`config.mk`:
```
export PLATFORM = asap7
export DESIGN_NAME = sterownik_ledow_param
export DESIGN_NICKNAME = d
export VERILOG_FILES = /design/src/rtl/sterownik_ledow_param.sv
export SDC_FILE = /design/constraint.sdc
export NUM_CORES = 1
export LEC_CHECK = 0
export ABC_AREA = 1
export BUFFER_PORTS_ARGS = -buffer_cell BUFx2_ASAP7_75t_R
export CAP_MARGIN = 20
export CELL_PAD_IN_SITES_DETAIL_PLACEMENT = 1
export CELL_PAD_IN_SITES_GLOBAL_PLACEMENT = 1
export CORE_MARGIN = 1.2
export CORE_UTILIZATION = 44
export CORNER = BC
export DETAILED_ROUTE_END_ITERATION = 6
export PLACE_DENSITY_LB_ADDON = 0.1
export SLEW_MARGIN = 30
export SYNTH_ARGS = -nofsm -noshare
export SYNTH_HDL_FRONTEND = slang
export SYNTH_SLANG_ARGS = --single-unit
```
`constraint.sdc`:
```
# times in ps, capacitances in fF
create_clock -name clk -period 520 [get_ports clk]
set_input_delay 52 -clock clk [delete_from_list [all_inputs] [get_ports clk]]
set_output_delay 52 -clock clk [all_outputs]
set_load 5 [all_outputs]
```
`src/rtl/sterownik_ledow_param.sv`:
```
// sterownik_ledow_param: LED ring rotation indicator driven by a ramped rpm (soft start / brake).
// Optional tail LED (previously passed sector) is enabled by defining LED_OGON_EN.
module sterownik_ledow_param #(
    parameter int N_LED    = 8,
    parameter int RPM_W    = 7,
    parameter int TAKT_W   = 9,
    parameter int SKALA    = 60,
    parameter int RAMP_DIV = 16
) (
    input  logic              clk,
    input  logic              rst_n,
    input  logic [RPM_W-1:0]  rpm,
    input  logic              sygnal_zmiany_rpm,
    input  logic              rozruch,
    input  logic              kierunek,
    input  logic [TAKT_W-1:0] taktowanie_na_stopien,
    output logic [N_LED:1]    LED,
    output logic [1:0]        stan,
    output logic [RPM_W-1:0]  rpm_akt
);
    localparam int DEG_N   = 360 / N_LED;
    localparam int SEC_W   = N_LED > 1 ? $clog2(N_LED) : 1;
    localparam int DEG_W   = DEG_N > 1 ? $clog2(DEG_N) : 1;
    localparam int RD_W    = RAMP_DIV > 1 ? $clog2(RAMP_DIV) : 1;
    localparam int ACC_MAX = SKALA + 2**RPM_W - 1;
    localparam int ACC_W   = $clog2(ACC_MAX + 2**RPM_W + 1);

    typedef enum logic [1:0] {IDLE = 2'b00, ROZRUCH = 2'b01, PRACA = 2'b10, HAMOWANIE = 2'b11} stan_t;

    stan_t             stan_q, stan_d;
    logic [TAKT_W-1:0] cnt_q, cnt_d, t_lim;
    logic [RD_W-1:0]   ramp_q, ramp_d;
    logic [RPM_W-1:0]  rpm_akt_q, rpm_akt_d, rpm_cel_q, rpm_cel_d, goal;
    logic [ACC_W-1:0]  acc_q, acc_d, acc_sum, acc_sub;
    logic [DEG_W-1:0]  deg_q, deg_d;
    logic [SEC_W-1:0]  sec_q, sec_d, sec_inc, sec_dec;
    logic [N_LED:1]    led_q, led_d;
    logic              tick, ramp_tick, deg_step, deg_wrap;

    // Next state: IDLE -> ROZRUCH -> PRACA, any running state brakes via HAMOWANIE back to IDLE
    always_comb begin
        stan_d = stan_q;
        case (stan_q)
            IDLE:      if (rozruch) stan_d = ROZRUCH;
            ROZRUCH:   if (!rozruch) stan_d = HAMOWANIE; else if (rpm_akt_q == rpm_cel_q) stan_d = PRACA;
            PRACA:     if (!rozruch) stan_d = HAMOWANIE;
            HAMOWANIE: if (rozruch) stan_d = ROZRUCH; else if (rpm_akt_q == '0) stan_d = IDLE;
            default:   stan_d = IDLE;
        endcase
    end

    // Prescaler, rpm ramp, angle accumulator, degree/sector counters and LED pattern
    always_comb begin
        t_lim     = (taktowanie_na_stopien == '0) ? TAKT_W'(1) : taktowanie_na_stopien;
        tick      = cnt_q >= t_lim - TAKT_W'(1);
        cnt_d     = tick ? '0 : cnt_q + TAKT_W'(1);
        ramp_tick = tick && (ramp_q == RD_W'(RAMP_DIV - 1));
        ramp_d    = ramp_tick ? '0 : (tick ? ramp_q + RD_W'(1) : ramp_q);
        goal      = (stan_q == ROZRUCH || stan_q == PRACA) ? rpm_cel_q : '0;
        rpm_akt_d = !ramp_tick ? rpm_akt_q :
                    (rpm_akt_q < goal) ? rpm_akt_q + RPM_W'(1) :
                    (rpm_akt_q > goal) ? rpm_akt_q - RPM_W'(1) : rpm_akt_q;
        rpm_cel_d = (sygnal_zmiany_rpm || (stan_q == IDLE && rozruch)) ? rpm : rpm_cel_q;
        // Speed is added once per tick, but one degree is drained per clock, so several
        // degrees per tick are possible; the clamp keeps acc bounded at extreme speeds.
        acc_sum   = acc_q + (tick ? ACC_W'(rpm_akt_q) : '0);
        deg_step  = acc_sum >= ACC_W'(SKALA);
        acc_sub   = deg_step ? acc_sum - ACC_W'(SKALA) : acc_sum;
        acc_d     = (acc_sub > ACC_W'(ACC_MAX)) ? ACC_W'(ACC_MAX) : acc_sub;
        deg_wrap  = deg_step && (deg_q == DEG_W'(DEG_N - 1));
        deg_d     = deg_wrap ? '0 : (deg_step ? deg_q + DEG_W'(1) : deg_q);
        sec_inc   = (sec_q == SEC_W'(N_LED - 1)) ? '0 : sec_q + SEC_W'(1);
        sec_dec   = (sec_q == '0) ? SEC_W'(N_LED - 1) : sec_q - SEC_W'(1);
        sec_d     = deg_wrap ? (kierunek ? sec_inc : sec_dec) : sec_q;
        if (stan_d == IDLE) begin
            acc_d = '0;
            deg_d = '0;
            sec_d = '0;
        end
`ifdef LED_OGON_EN
        led_d = (stan_q == IDLE) ? '0 :
                (N_LED'(1) << sec_q) | (N_LED'(1) << (kierunek ? sec_dec : sec_inc));
`else
        led_d = (stan_q == IDLE) ? '0 : N_LED'(1) << sec_q;
`endif
    end

    // State registers with asynchronous active-low reset
    always_ff @(posedge clk or negedge rst_n) begin
        if (!rst_n) begin
            stan_q    <= IDLE;
            cnt_q     <= '0;
            ramp_q    <= '0;
            rpm_akt_q <= '0;
            rpm_cel_q <= '0;
            acc_q     <= '0;
            deg_q     <= '0;
            sec_q     <= '0;
            led_q     <= '0;
        end else begin
            stan_q    <= stan_d;
            cnt_q     <= cnt_d;
            ramp_q    <= ramp_d;
            rpm_akt_q <= rpm_akt_d;
            rpm_cel_q <= rpm_cel_d;
            acc_q     <= acc_d;
            deg_q     <= deg_d;
            sec_q     <= sec_d;
            led_q     <= led_d;
        end
    end

    assign LED     = led_q;
    assign stan    = stan_q;
    assign rpm_akt = rpm_akt_q;
endmodule

```
Word level (Yosys, flattened, before mapping). Index checks and enable logic that the tools add are counted.

Output and inout bits: 17. Bits in latches: 0. Input port bits: 21. ROM bits: 0. Flip-flop bits (word level): 55. Logic and storage cells: 74. Memory bits (writable): 0. Memories kept: 0.

Eq/ne operators: 7. Divide/modulo/power cells: 0. Reductions and logical operators: 15. Shifts and indexed selects: 1. Bitwise operators: 0. Mux-type cells: 27. Multipliers: 0. $add $sub $neg: 10. Order comparisons: 5.

Operators by type and width (count): $mux 9 (5); $mux 7 (4); $mux 6 (3); $mux 3 (5); $mux 2 (6); $add 9x1->9 const B (1); $add 9x7->9 (1); $ge 9x6->1 const B (1); $ge 9x9->1 (1); $gt 9x8->1 const B (1); $logic_not 9->1 (1); $sub 9x1->9 const B (1); $sub 9x6->9 const B (1); $mux 4 (2); $mux 8 (1); $pmux 2 s4 (1); $shl 1x3->8 const A (1); $add 7x1->7 const B (1); $eq 7x7->1 (1); $gt 7x7->1 (1); $logic_not 7->1 (1); $lt 7x7->1 (1); $sub 7x1->7 const B (1); $add 6x1->6 const B (1); 15 further kinds (22).

Longest topological paths before layout. Gate-level depths: netlist of the first run.

Depth after elaboration: 11. Depth in mapped cells: 28. Depth with buffers taken out: 27.

Least setup slack after synthesis of the first run. No wires, ideal clock.

Path type: input port to flip-flop. Start: input port taktowanie_na_stopien[5]. End: register deg_q[2]. Stages: 26. Data required time: 505.2 ps. Setup slack: 5.8 ps. Data arrival time: 499.5 ps. Buffers on the path: 1. Cell sequence: NOR2x2 NAND2x1 OAI21x1 NOR2x2 NAND3x1 AOI21x1 NOR2x2 NOR2x2 AOI21x1 OAI21x1 BUFx12f NAND3x2 INVx1 FAx1 INVx1 NAND2x1 OAI21x1 XOR2x2 INVx2 NOR2x2 AOI21x1 NAND2x2 NOR2x2 INVx4 AO21x1 AND3x2.

Cells in the longest elaborated chain, start to end: 10. Elaborated cells between the ends (all ways): 11.

RTL lines: from (decl) (RTL line 16) `input logic [TAKT_W-1:0] taktowanie_na_stopien,`; $logic_not 9->1 (RTL line 54) `t_lim = (taktowanie_na_stopien == '0) ? TAKT_W'(1) : taktowanie_na_stopien;`; $mux 9 * (RTL line 54); $sub 9x1->9 * (RTL line 55) `tick = cnt_q >= t_lim - TAKT_W'(1);`; $ge 9x9->1 * (RTL line 55); $mux 7 * (RTL line 66) `acc_sum = acc_q + (tick ? ACC_W'(rpm_akt_q) : '0);`; $add 9x7->9 * (RTL line 66); $ge 9x6->1 * (RTL line 67) `deg_step = acc_sum >= ACC_W'(SKALA);`; $logic_and 1x1->1 (RTL line 70) `deg_wrap = deg_step && (deg_q == DEG_W'(DEG_N - 1));`; $mux 6 (RTL line 71) `deg_d = deg_wrap ? '0 : (deg_step ? deg_q + DEG_W'(1) : deg_q);`; $mux 6 (RTL line 75) `if (stan_d == IDLE) begin`; to (signal assigned) (RTL line 107) `deg_q <= deg_d;`; to (decl) (RTL line 35) `logic [DEG_W-1:0] deg_q, deg_d;`.

Mark *: on every way between the ends. The rest lies on a longest branch, timed or not. A chain may end at the register's enable or synchronous reset.

Worst setup path in the final report of the first run.
Start: input port taktowanie_na_stopien[1]. End: register deg_q[2].

The elaborated chain is that of the path after synthesis.

==> results.ini, run 1 <==
[yosys]
yosysMostFrequentCell=INVx1
yosys.area.top_type=DFFASRHQNx1
yosys_warnings=1
synth_top_cells_by_count=INVx1 (92), NOR2x1 (56), DFFASRHQNx1 (54)
synthTopCellsByArea=DFFASRHQNx1 (31%), NOR2x1 (7.4%), NAND2x1 (6.5%), OAI21x1 (6.3%), INVx1 (6.1%)
avgSynthCellArea_um2=0.1256
netlist_area_um2=66.46
netlist_instances=529
ys_async_sr_fraction_pct=100.0
synth_ff_type=DFFASRHQNx1
ys_seq_area_share_pct=30.80
synth-seq-cells=54
synthDistinctLibCells=39
synth_top_area_share_pct=30.80

[setup_path]
endpoint=deg_q[2]$_DFFE_PN0P_
startpoint_type=input pin
required_ps=554
crit_arrival_ps=510
startpoint=taktowanie_na_stopien[1]
end_kind=flip-flop
worst-r2r-cell-count=22
r2r-start=cnt_q[0]$_DFF_PN0_
regToRegEndpoint=acc_q[6]$_DFF_PN0_
path_max_fanout=7
ff2ff_setup_slack_ps=78
crit_type=input pin to flip-flop

[detailed_routing]
drc_errors=0
viasPerCell=6.237
wirelength_um=1273
drt_pass1_iterations=5
routedWlPerCell_um=1.798
num_vias=4416
drtIter0Drc=128
detail-route-antenna-nets=0

[clock_tree]
cts_setup_buffers=0
ctsHoldBuffers=0
insertion_delay_ps=48
cts_tree=built
htree_levels=2
clkTransAtPathRegs_ps=25
cts.path.max_buffers=2
cts_made_buffers=5
cts_resized=0
clock-sinks=54
cts_root_buf=BUFx4

[placed_design]
globalplace.congestion=0.5553
dp_hpwl_um=1017
io_buffers=37
dpl.cell_count=700

[layout]
n_antenna_cell=0
finalCoreUtilization_pct=51.41
area_growth_pct=12.15
fillCellCount=1049
final_cells=708
fin_nets=643
drive_gt1_share_pct=27.58

[pwr]
switching_share_pct=48.14
leakage_nw=40.79
clockPowerShare_pct=10.0
p_int_mw=0.4803
power_mw=0.9262
p_per_area_nw_per_um2=12430
switchingPower_mw=0.4458
ir_drop_v=0.003126
sequentialPowerShare_pct=27.4
combPwrFrac_pct=62.6

[timing]
slew_headroom_pct=39.25
fmax_ghz=2.100
hold_viol_final=0
post-route-period-util_pct=91.59
post-route-min-period_ps=476.3
setup-tns-final_ps=0
worst_pin_slew_ps=194.4
fin_skew_ps=4.325
drv_slew=0
setup_viol=0
rsz0062_at_grt=false

[floorplan]
ios=38
dieArea_um2=215.8
start_util_pct=45.84
die-width_um=14.69
core_area_um2=145.0
rows=44
die_h_um=14.69

[global_route]
grt_pass1_wl_um=2111
grt_overflow=0
grt_pass1_vias=4471
grt_max_degree=55
track_usage_pct=7.553

[run]
maxCapViolCount=0

[outcome]
status=completed

[hold_path]
hold_class=input pin to flip-flop

layout make-up:
| class | instances | area [µm²] | share of cell area, % |
|---|---|---|---|
| Clock buffer | 6 | 0.6853 | 0.9194 |
| Inverter | 105 | 4.811 | 6.455 |
| Clock inverter | 2 | 0.3937 | 0.5282 |
| Multi-Input combinational cell | 358 | 40.14 | 53.85 |
| Timing Repair Buffer | 41 | 3.106 | 4.167 |
| Tap cell | 88 | 2.566 | 3.443 |
| Tie cell | 54 | 2.362 | 3.169 |
| Sequential cell | 54 | 20.47 | 27.46 |
per-layer routing:
metal	vias up	wire length [µm]	GRT usage, %
M7	-	0	0
M3	119	699	17.04
M6	0	0	0
M4	33	47	1.557
M2	2483	488	15.97
M5	0	37	1.741
M1	1781	-	-
state kept, by name (all words and copies together) (netlist names):
signal and flops:
acc_q 8, deg_q 6, sec_q 3, LED 8, rpm_akt 7, cnt_q 9
stan 2, rpm_cel_q 7, ramp_q 4
cell families after synthesis:
group | Yosys count | synth area share, %
compound gates | 121 | 19.99
fa+ha+maj | 5 | 1.316
xor+xnor | 30 | 7.262
buf+inv | 116 | 8.732
simple gates | 202 | 31.83
flops | 54 | 30.80
other cells | 1 | 0.06582
cells in the final DEF (no fill, tap or decap), types with 2 or more instances in the layout:
cell         count
AND2x2          18
AND2x4           2
AND3x1          16
AND4x1           2
AND5x1           3
AO21x1          23
AO21x2           4
AOI21x1         31
BUFx2           37
BUFx3            3
BUFx4            5
DFFASRHQNx1     54
FAx1             3
INVx1           92
INVx2           12
MAJx2            2
NAND2x1         49
NAND2x2         11
NAND3x1         11
NAND3x2          3
NOR2x1          56
NOR2x2          12
NOR3x1           5
OA211x2          3
OA21x2          19
OAI21x1         36
OAI22x1          2
OR2x2            5
OR4x1            6
TIEHIx1         54
XNOR2x2          7
XOR2x2          22
per-stage QoR:
step	instance area [µm²]	worst slack, ps	hold slack, ps
final	74.53	43.71	14.11
after global routing	74.53	22.57	11.75
after CTS	74.53	43.80	13.98
after detailed placement	73.45	-5.020	41.91
after global placement	73.45	5.476	41.44
after floorplan	68.77	5.773	35.10
worst min path at each step:
| stage | from | to | slack, ps | cells past startpoint |
|---|---|---|---|---|
| 2_1_floorplan | rst_n | LED[1]$_DFF_PN0_ | 35 | 0 |
| 3_3_place_gp | deg_q[3]$_DFFE_PN0P_ | deg_q[3]$_DFFE_PN0P_ | 41 | 1 |
| 3_5_place_dp | deg_q[3]$_DFFE_PN0P_ | deg_q[3]$_DFFE_PN0P_ | 42 | 1 |
| 4_1_cts | rpm[2] | rpm_cel_q[2]$_DFFE_PN0P_ | 14 | 2 |
| 5_1_grt | rpm[2] | rpm_cel_q[2]$_DFFE_PN0P_ | 12 | 2 |
| 6_report | rpm[1] | rpm_cel_q[1]$_DFFE_PN0P_ | 14 | 2 |
power groups by stage:
stage / Combinational (mW) / Sequential, mW / Clock [mW]
6_report: 0.579 / 0.254 / 0.0926
3_5_place_dp: 0.580 / 0.259 / 0
2_1_floorplan: 0.542 / 0.236 / 0
3_3_place_gp: 0.572 / 0.258 / 0
4_1_cts: 0.582 / 0.255 / 0.0941
5_1_grt: 0.607 / 0.259 / 0.0980
worst max-delay path, cell delays in order:
cell and delay, ps:
BUFx2 16, NOR2x1 15, NAND2x2 8, OAI21x1 32, NOR2x2 30, NAND3x1 23, AOI21x1 15, NOR2x2 11
NOR2x2 12, AOI21x1 20, OAI21x1 21, NAND3x2 17, INVx1 11, FAx1 22, INVx1 21, NAND2x1 16
OAI21x1 9, XOR2x2 31, INVx2 12, NOR2x2 10, AOI21x1 17, NAND2x2 21, NOR2x2 14, INVx4 13
AO21x1 14, AND3x2 19
No activity file was read; power rests on OpenSTA's default activity.
==> inputs of run 2 (changes only) <==
--- a/config.mk
+++ b/config.mk
@@ -6,14 +6,13 @@
 export NUM_CORES = 1
 export LEC_CHECK = 0
 export ABC_AREA = 1
-export BUFFER_PORTS_ARGS = -buffer_cell BUFx2_ASAP7_75t_R
-export CAP_MARGIN = 20
 export CELL_PAD_IN_SITES_DETAIL_PLACEMENT = 1
 export CELL_PAD_IN_SITES_GLOBAL_PLACEMENT = 1
 export CORE_MARGIN = 1.2
-export CORE_UTILIZATION = 44
+export CORE_UTILIZATION = 46
 export CORNER = BC
 export DETAILED_ROUTE_END_ITERATION = 6
+export DONT_BUFFER_PORTS = 1
 export PLACE_DENSITY_LB_ADDON = 0.1
 export SLEW_MARGIN = 30
 export SYNTH_ARGS = -nofsm -noshare
==> run 2 against run 1 <==
  * Fmax is 2.8% higher
  * Count of clock-buffer cells in the layout stayed put
  * Clock skew is 0.32 ps lower
  * Global-route usage is 0.11 points higher
  * Final cell count is 5.8% lower
  * Clock power is 3.1% lower
  * Die area is 3.6% lower
  * Worst setup slack better by 13 ps
  * Sequential cell count stayed put
  * Core utilization is 0.11 points higher
==> results.ini, run 2 (same netlist as run 1, synthesis figures left out) <==
[outcome]
status=completed

[layout]
final_cell_mix=INVx1 (92), NOR2x1 (56), DFFASRHQNx1 (54), TIEHIx1 (54), NAND2x1 (49)
n_antenna_cell=0
layout_commonest_cell=INVx1
area_growth_pct=7.415
largest_reg_flops=9
drive_gt1_share_pct=22.72
finalCoreUtilization_pct=51.52
fin_nets=605
top_register=cnt_q

[timing]
post-route-min-period_ps=463.5
rsz0062_at_grt=false
hold_viol_final=0
fmax_ghz=2.158
drv_slew=0
post-route-period-util_pct=89.13
worst_pin_slew_ps=198.5
slew_headroom_pct=37.98
setup_viol=0
fin_skew_ps=4.001
setup-tns-final_ps=0

[detailed_routing]
wl_m2_um=478
routed-wl-m4_um=63
num_vias=4270
wl_m3_um=683
viasPerCell=6.402
wirelength_um=1260
drtIter0Drc=78
drc_errors=0
drt_pass1_iterations=3
routedWlPerCell_um=1.889
detail-route-antenna-nets=0

[clock_tree]
ctsHoldBuffers=1
cts_root_buf=BUFx4
cts.path.max_buffers=2
htree_levels=2
cts_made_buffers=5
cts_resized=0
clock-sinks=54
clkTransAtPathRegs_ps=23
cts_setup_buffers=0
insertion_delay_ps=46
cts_tree=built

[setup_path]
worst-path-buf-inv=3
critPathTopFamily=simple AND/OR/NAND/NOR gates
end_kind=flip-flop
startpoint_type=input pin
cp_slowest_cell=BUFx3
crit_top_cell=OAI21x1
crit_type=input pin to flip-flop
path_max_fanout=15
crit_arrival_ps=495
required_ps=552
cpPeakStageDelay_ps=35

[floorplan]
die-width_um=14.42
die_h_um=14.42
core_area_um2=138.6
rows=43
dieArea_um2=207.9
ios=38
start_util_pct=47.96

[global_route]
grt_pass1_wl_um=2109
grt_overflow=0
grt_pass1_vias=4386
grt_max_degree=55
track_usage_pct=7.663

[placed_design]
globalplace.congestion=0.5434
io_buffers=0
dp_hpwl_um=1019

[pwr]
power_mw=0.9033
ir_drop_v=0.004031
leakage_nw=38.64
p_per_area_nw_per_um2=12650

[run]
maxCapViolCount=0

[hold_path]
hold_class=input pin to flip-flop

[run 2: cell types whose count changed in the layout (fill, tap and decap cells not counted)]
cell          before  now
BUFx2             37    1
BUFx12             0    1
BUFx3              3    2
BUFx6f             1    0
BUFx8              1    0
CKINVDCx5p33       1    0
INVx3              1    0
INVx5              0    1
[run 2: stage by stage]
stage               worst slack (ps)  hold WS, ps  area, µm²  cells
floorplan                      5.773        35.10      68.77    582
detailed placement             9.464        36.67      70.47    659
global placement               15.15        36.44      70.47    659
global route                   36.02        2.299      71.38    667
finish                         56.50        4.734      71.38    667
CTS                            57.09        4.025      71.38    667
[run 2: per-layer routing]
layer | track usage [%] | vias up | share of wire, %
M2 | 16.23 | 2397 | 38
M7 | 0 | - | 0
M1 | - | 1704 | -
M5 | 1.495 | 0 | 2.7
M6 | 0 | 0 | 0
M4 | 1.849 | 38 | 5.0
M3 | 17.28 | 131 | 54
[run 2: path summary, 6_finish.rpt]
path / to / depth (start not counted) / slack [ps] / startpoint
min in group asynchronous: cnt_q[7]$_DFF_PN0_ / 1 / 34 / rst_n
setup reg to reg: acc_q[2]$_DFF_PN0_ / 22 / 65 / cnt_q[0]$_DFF_PN0_
setup / recovery: acc_q[2]$_DFF_PN0_ / 25 / 57 / taktowanie_na_stopien[5]
hold reg to reg: deg_q[1]$_DFFE_PN0P_ / 1 / 43 / deg_q[1]$_DFFE_PN0P_
max in group asynchronous: sec_q[0]$_DFFE_PN0P_ / 1 / 439 / rst_n
hold / removal: rpm_cel_q[0]$_DFFE_PN0P_ / 1 / 5 / rpm[0]
[run 2: final cells by class]
type / instances / area [µm²]
repair buffers: 3 / 0.2479
tie cells: 54 / 2.362
inverters: 105 / 4.811
well taps: 86 / 2.508
multi-input cells: 358 / 40.14
clock buffers: 6 / 0.7436
flip-flops and latches: 54 / 20.47
clock inverters: 1 / 0.1021
fillers: 969 / 67.17
[run 2: where the power goes]
part           internal, mW  total, mW  switching [mW]
sequential            0.196      0.256          0.0604
clock                0.0379     0.0897          0.0518
combinational         0.236      0.557           0.322
total                 0.470      0.903           0.434
==> inputs of run 3 (changes only) <==
--- a/config.mk
+++ b/config.mk
@@ -9,7 +9,7 @@
 export CELL_PAD_IN_SITES_DETAIL_PLACEMENT = 1
 export CELL_PAD_IN_SITES_GLOBAL_PLACEMENT = 1
 export CORE_MARGIN = 1.2
-export CORE_UTILIZATION = 46
+export CORE_UTILIZATION = 55
 export CORNER = BC
 export DETAILED_ROUTE_END_ITERATION = 6
 export DONT_BUFFER_PORTS = 1
==> constraint.sdc (replaced) <==
# times in ps, capacitances in fF
create_clock -name clk -period 535 [get_ports clk]
set_input_delay 53.5 -clock clk [delete_from_list [all_inputs] [get_ports clk]]
set_output_delay 53.5 -clock clk [all_outputs]
set_load 5 [all_outputs]
==> run 3 against run 2 <==
  * First-iteration DRC count decreased by 18%
  * Sequential power decreased by 3%
  * Worst hold slack got worse by 0.11 ps
  * Global-route usage increased by 1.0 points
  * Via count increased by 1.4%
  * Clock power decreased by 4.6%
  * Die area decreased by 14%
  * Final area about the same
  * Register-to-register slack improved by 11 ps
  * Combinational power decreased by 2%
  * Clock skew increased by 1.4 ps
==> results.ini, run 3 (same netlist as run 1, synthesis figures left out) <==
[outcome]
status=completed

[clock_tree]
cts_setup_buffers=0
cts_resized=0
insertion_delay_ps=47
cts_made_buffers=5
cts.path.max_buffers=2
cts_tree=built
ctsHoldBuffers=1
clkTransAtPathRegs_ps=26
clock-sinks=54
cts_root_buf=BUFx4
htree_levels=2

[global_route]
grt_pass1_vias=4353
grt_pass1_wl_um=2062
grt_overflow=0
grt_max_degree=55
track_usage_pct=8.678

[detailed_routing]
viasPerCell=6.552
routedWlPerCell_um=1.849
drc_errors=0
wirelength_um=1222
drtIter0Drc=64
num_vias=4331
detail-route-antenna-nets=0
drt_pass1_iterations=2

[floorplan]
rows=40
core_area_um2=117.8
dieArea_um2=179.3
die-width_um=13.39
ios=38
start_util_pct=56.41
die_h_um=13.39

[timing]
setup_viol=0
fin_skew_ps=5.444
slew_headroom_pct=45.42
fmax_ghz=2.107
post-route-period-util_pct=88.69
post-route-min-period_ps=474.5
hold_viol_final=0
rsz0062_at_grt=false
worst_pin_slew_ps=174.7
fin_ws_ps=60.48
setup-tns-final_ps=0
drv_slew=0

[placed_design]
globalplace.congestion=0.5385
io_buffers=0
placed_cell_area_um2=70.20
dp_slack_ps=11.83
dp_hpwl_um=1022

[hold_path]
hold_class=input pin to flip-flop

[setup_path]
cpPeakStageDelay_ps=36
end_kind=flip-flop
startpoint_type=input pin
path_max_fanout=15
required_ps=566
crit_type=input pin to flip-flop
crit_chain=NOR2x2, NAND2x1, OAI21x1, NOR2x2, AOI21x1, NOR3x1, OAI21x1, INVx1, AOI21x1, OAI21x1, BUFx3, NAND3x1, NAND2x1, NOR2x1, AOI21x1, NAND2x1, AOI21x1, NAND2x2, NOR2x1, NAND2x1, AO21x2, OAI21x1, NAND2x2, AND2x4
crit_arrival_ps=506
cp_slowest_cell=OAI21x1

[layout]
fin_nets=604
final_area_um2=71.35
drive_gt1_share_pct=22.72
final_cell_mix=INVx1 (92), NOR2x1 (56), DFFASRHQNx1 (54), TIEHIx1 (54), NAND2x1 (49)
top_register=cnt_q
fillCellCount=896
layout_commonest_cell=INVx1
area_growth_pct=7.371
largest_reg_flops=9
n_antenna_cell=0

[pwr]
ir_drop_v=0.006924
leakage_nw=38.56
p_per_area_nw_per_um2=12300

[run]
maxCapViolCount=0

## run 3: final timing paths
kind                                          startpoint                  endpoint  slack, ps  cells after the start
worst max-delay path            taktowanie_na_stopien[5]        acc_q[6]$_DFF_PN0_         60                     24
worst min-delay path                              rpm[1]  rpm_cel_q[1]$_DFFE_PN0P_          5                      1
worst max register to register        cnt_q[0]$_DFF_PN0_        acc_q[6]$_DFF_PN0_         76                     22
worst min register to register      deg_q[5]$_DFFE_PN0P_      deg_q[5]$_DFFE_PN0P_         42                      1
max in group asynchronous                          rst_n        acc_q[3]$_DFF_PN0_        461                      1
min in group asynchronous                          rst_n     ramp_q[3]$_DFFE_PN0P_         39                      1
## run 3: stage by stage
stage / std cells / total power [mW] / hold slack [ps] / util (%)
3_3_place_gp: 652 / 0.7849 / 37.70 / 59.59
4_1_cts: 661 / 0.8834 / 5.188 / 60.57
5_1_grt: 661 / 0.9139 / 4.039 / 60.57
2_1_floorplan: 582 / 0.7562 / 36.60 / -
6_report: 661 / 0.8780 / 4.628 / 60.57
3_5_place_dp: 652 / 0.7950 / 37.58 / 59.59
## run 3: worst max-delay path: cells and delay by family
| kind | cells | cell delay [ps] |
|---|---|---|
| AO/OA/AOI/OAI | 9 | 176 |
| buffers and inverters | 2 | 43 |
| AND/OR/NAND/NOR | 13 | 223 |
## run 3: cell type report
cell class	instances	area, µm²	share of cell area [%]
Sequential cell	54	20.47	28.69
Tie cell	54	2.362	3.310
Inverter	105	4.811	6.743
Tap cell	80	2.333	3.269
Clock buffer	6	0.6853	0.9604
Timing Repair Buffer	2	0.1604	0.2248
Multi-Input combinational cell	358	40.14	56.25
Clock inverter	2	0.3937	0.5517
## run 3: per-layer routing
metal	global-route usage (%)	wire, µm	vias to the layer above
M6	0	0	0
M5	1.614	32	0
M4	1.899	74	38
M2	17.51	420	2434
M3	20.54	694	155
M1	-	-	1704
M7	0	0	-
## run 3: report_power, final
group          switching (mW)  internal (mW)
clock                  0.0517         0.0339
sequential             0.0577          0.190
combinational           0.315          0.229
total                   0.425          0.453
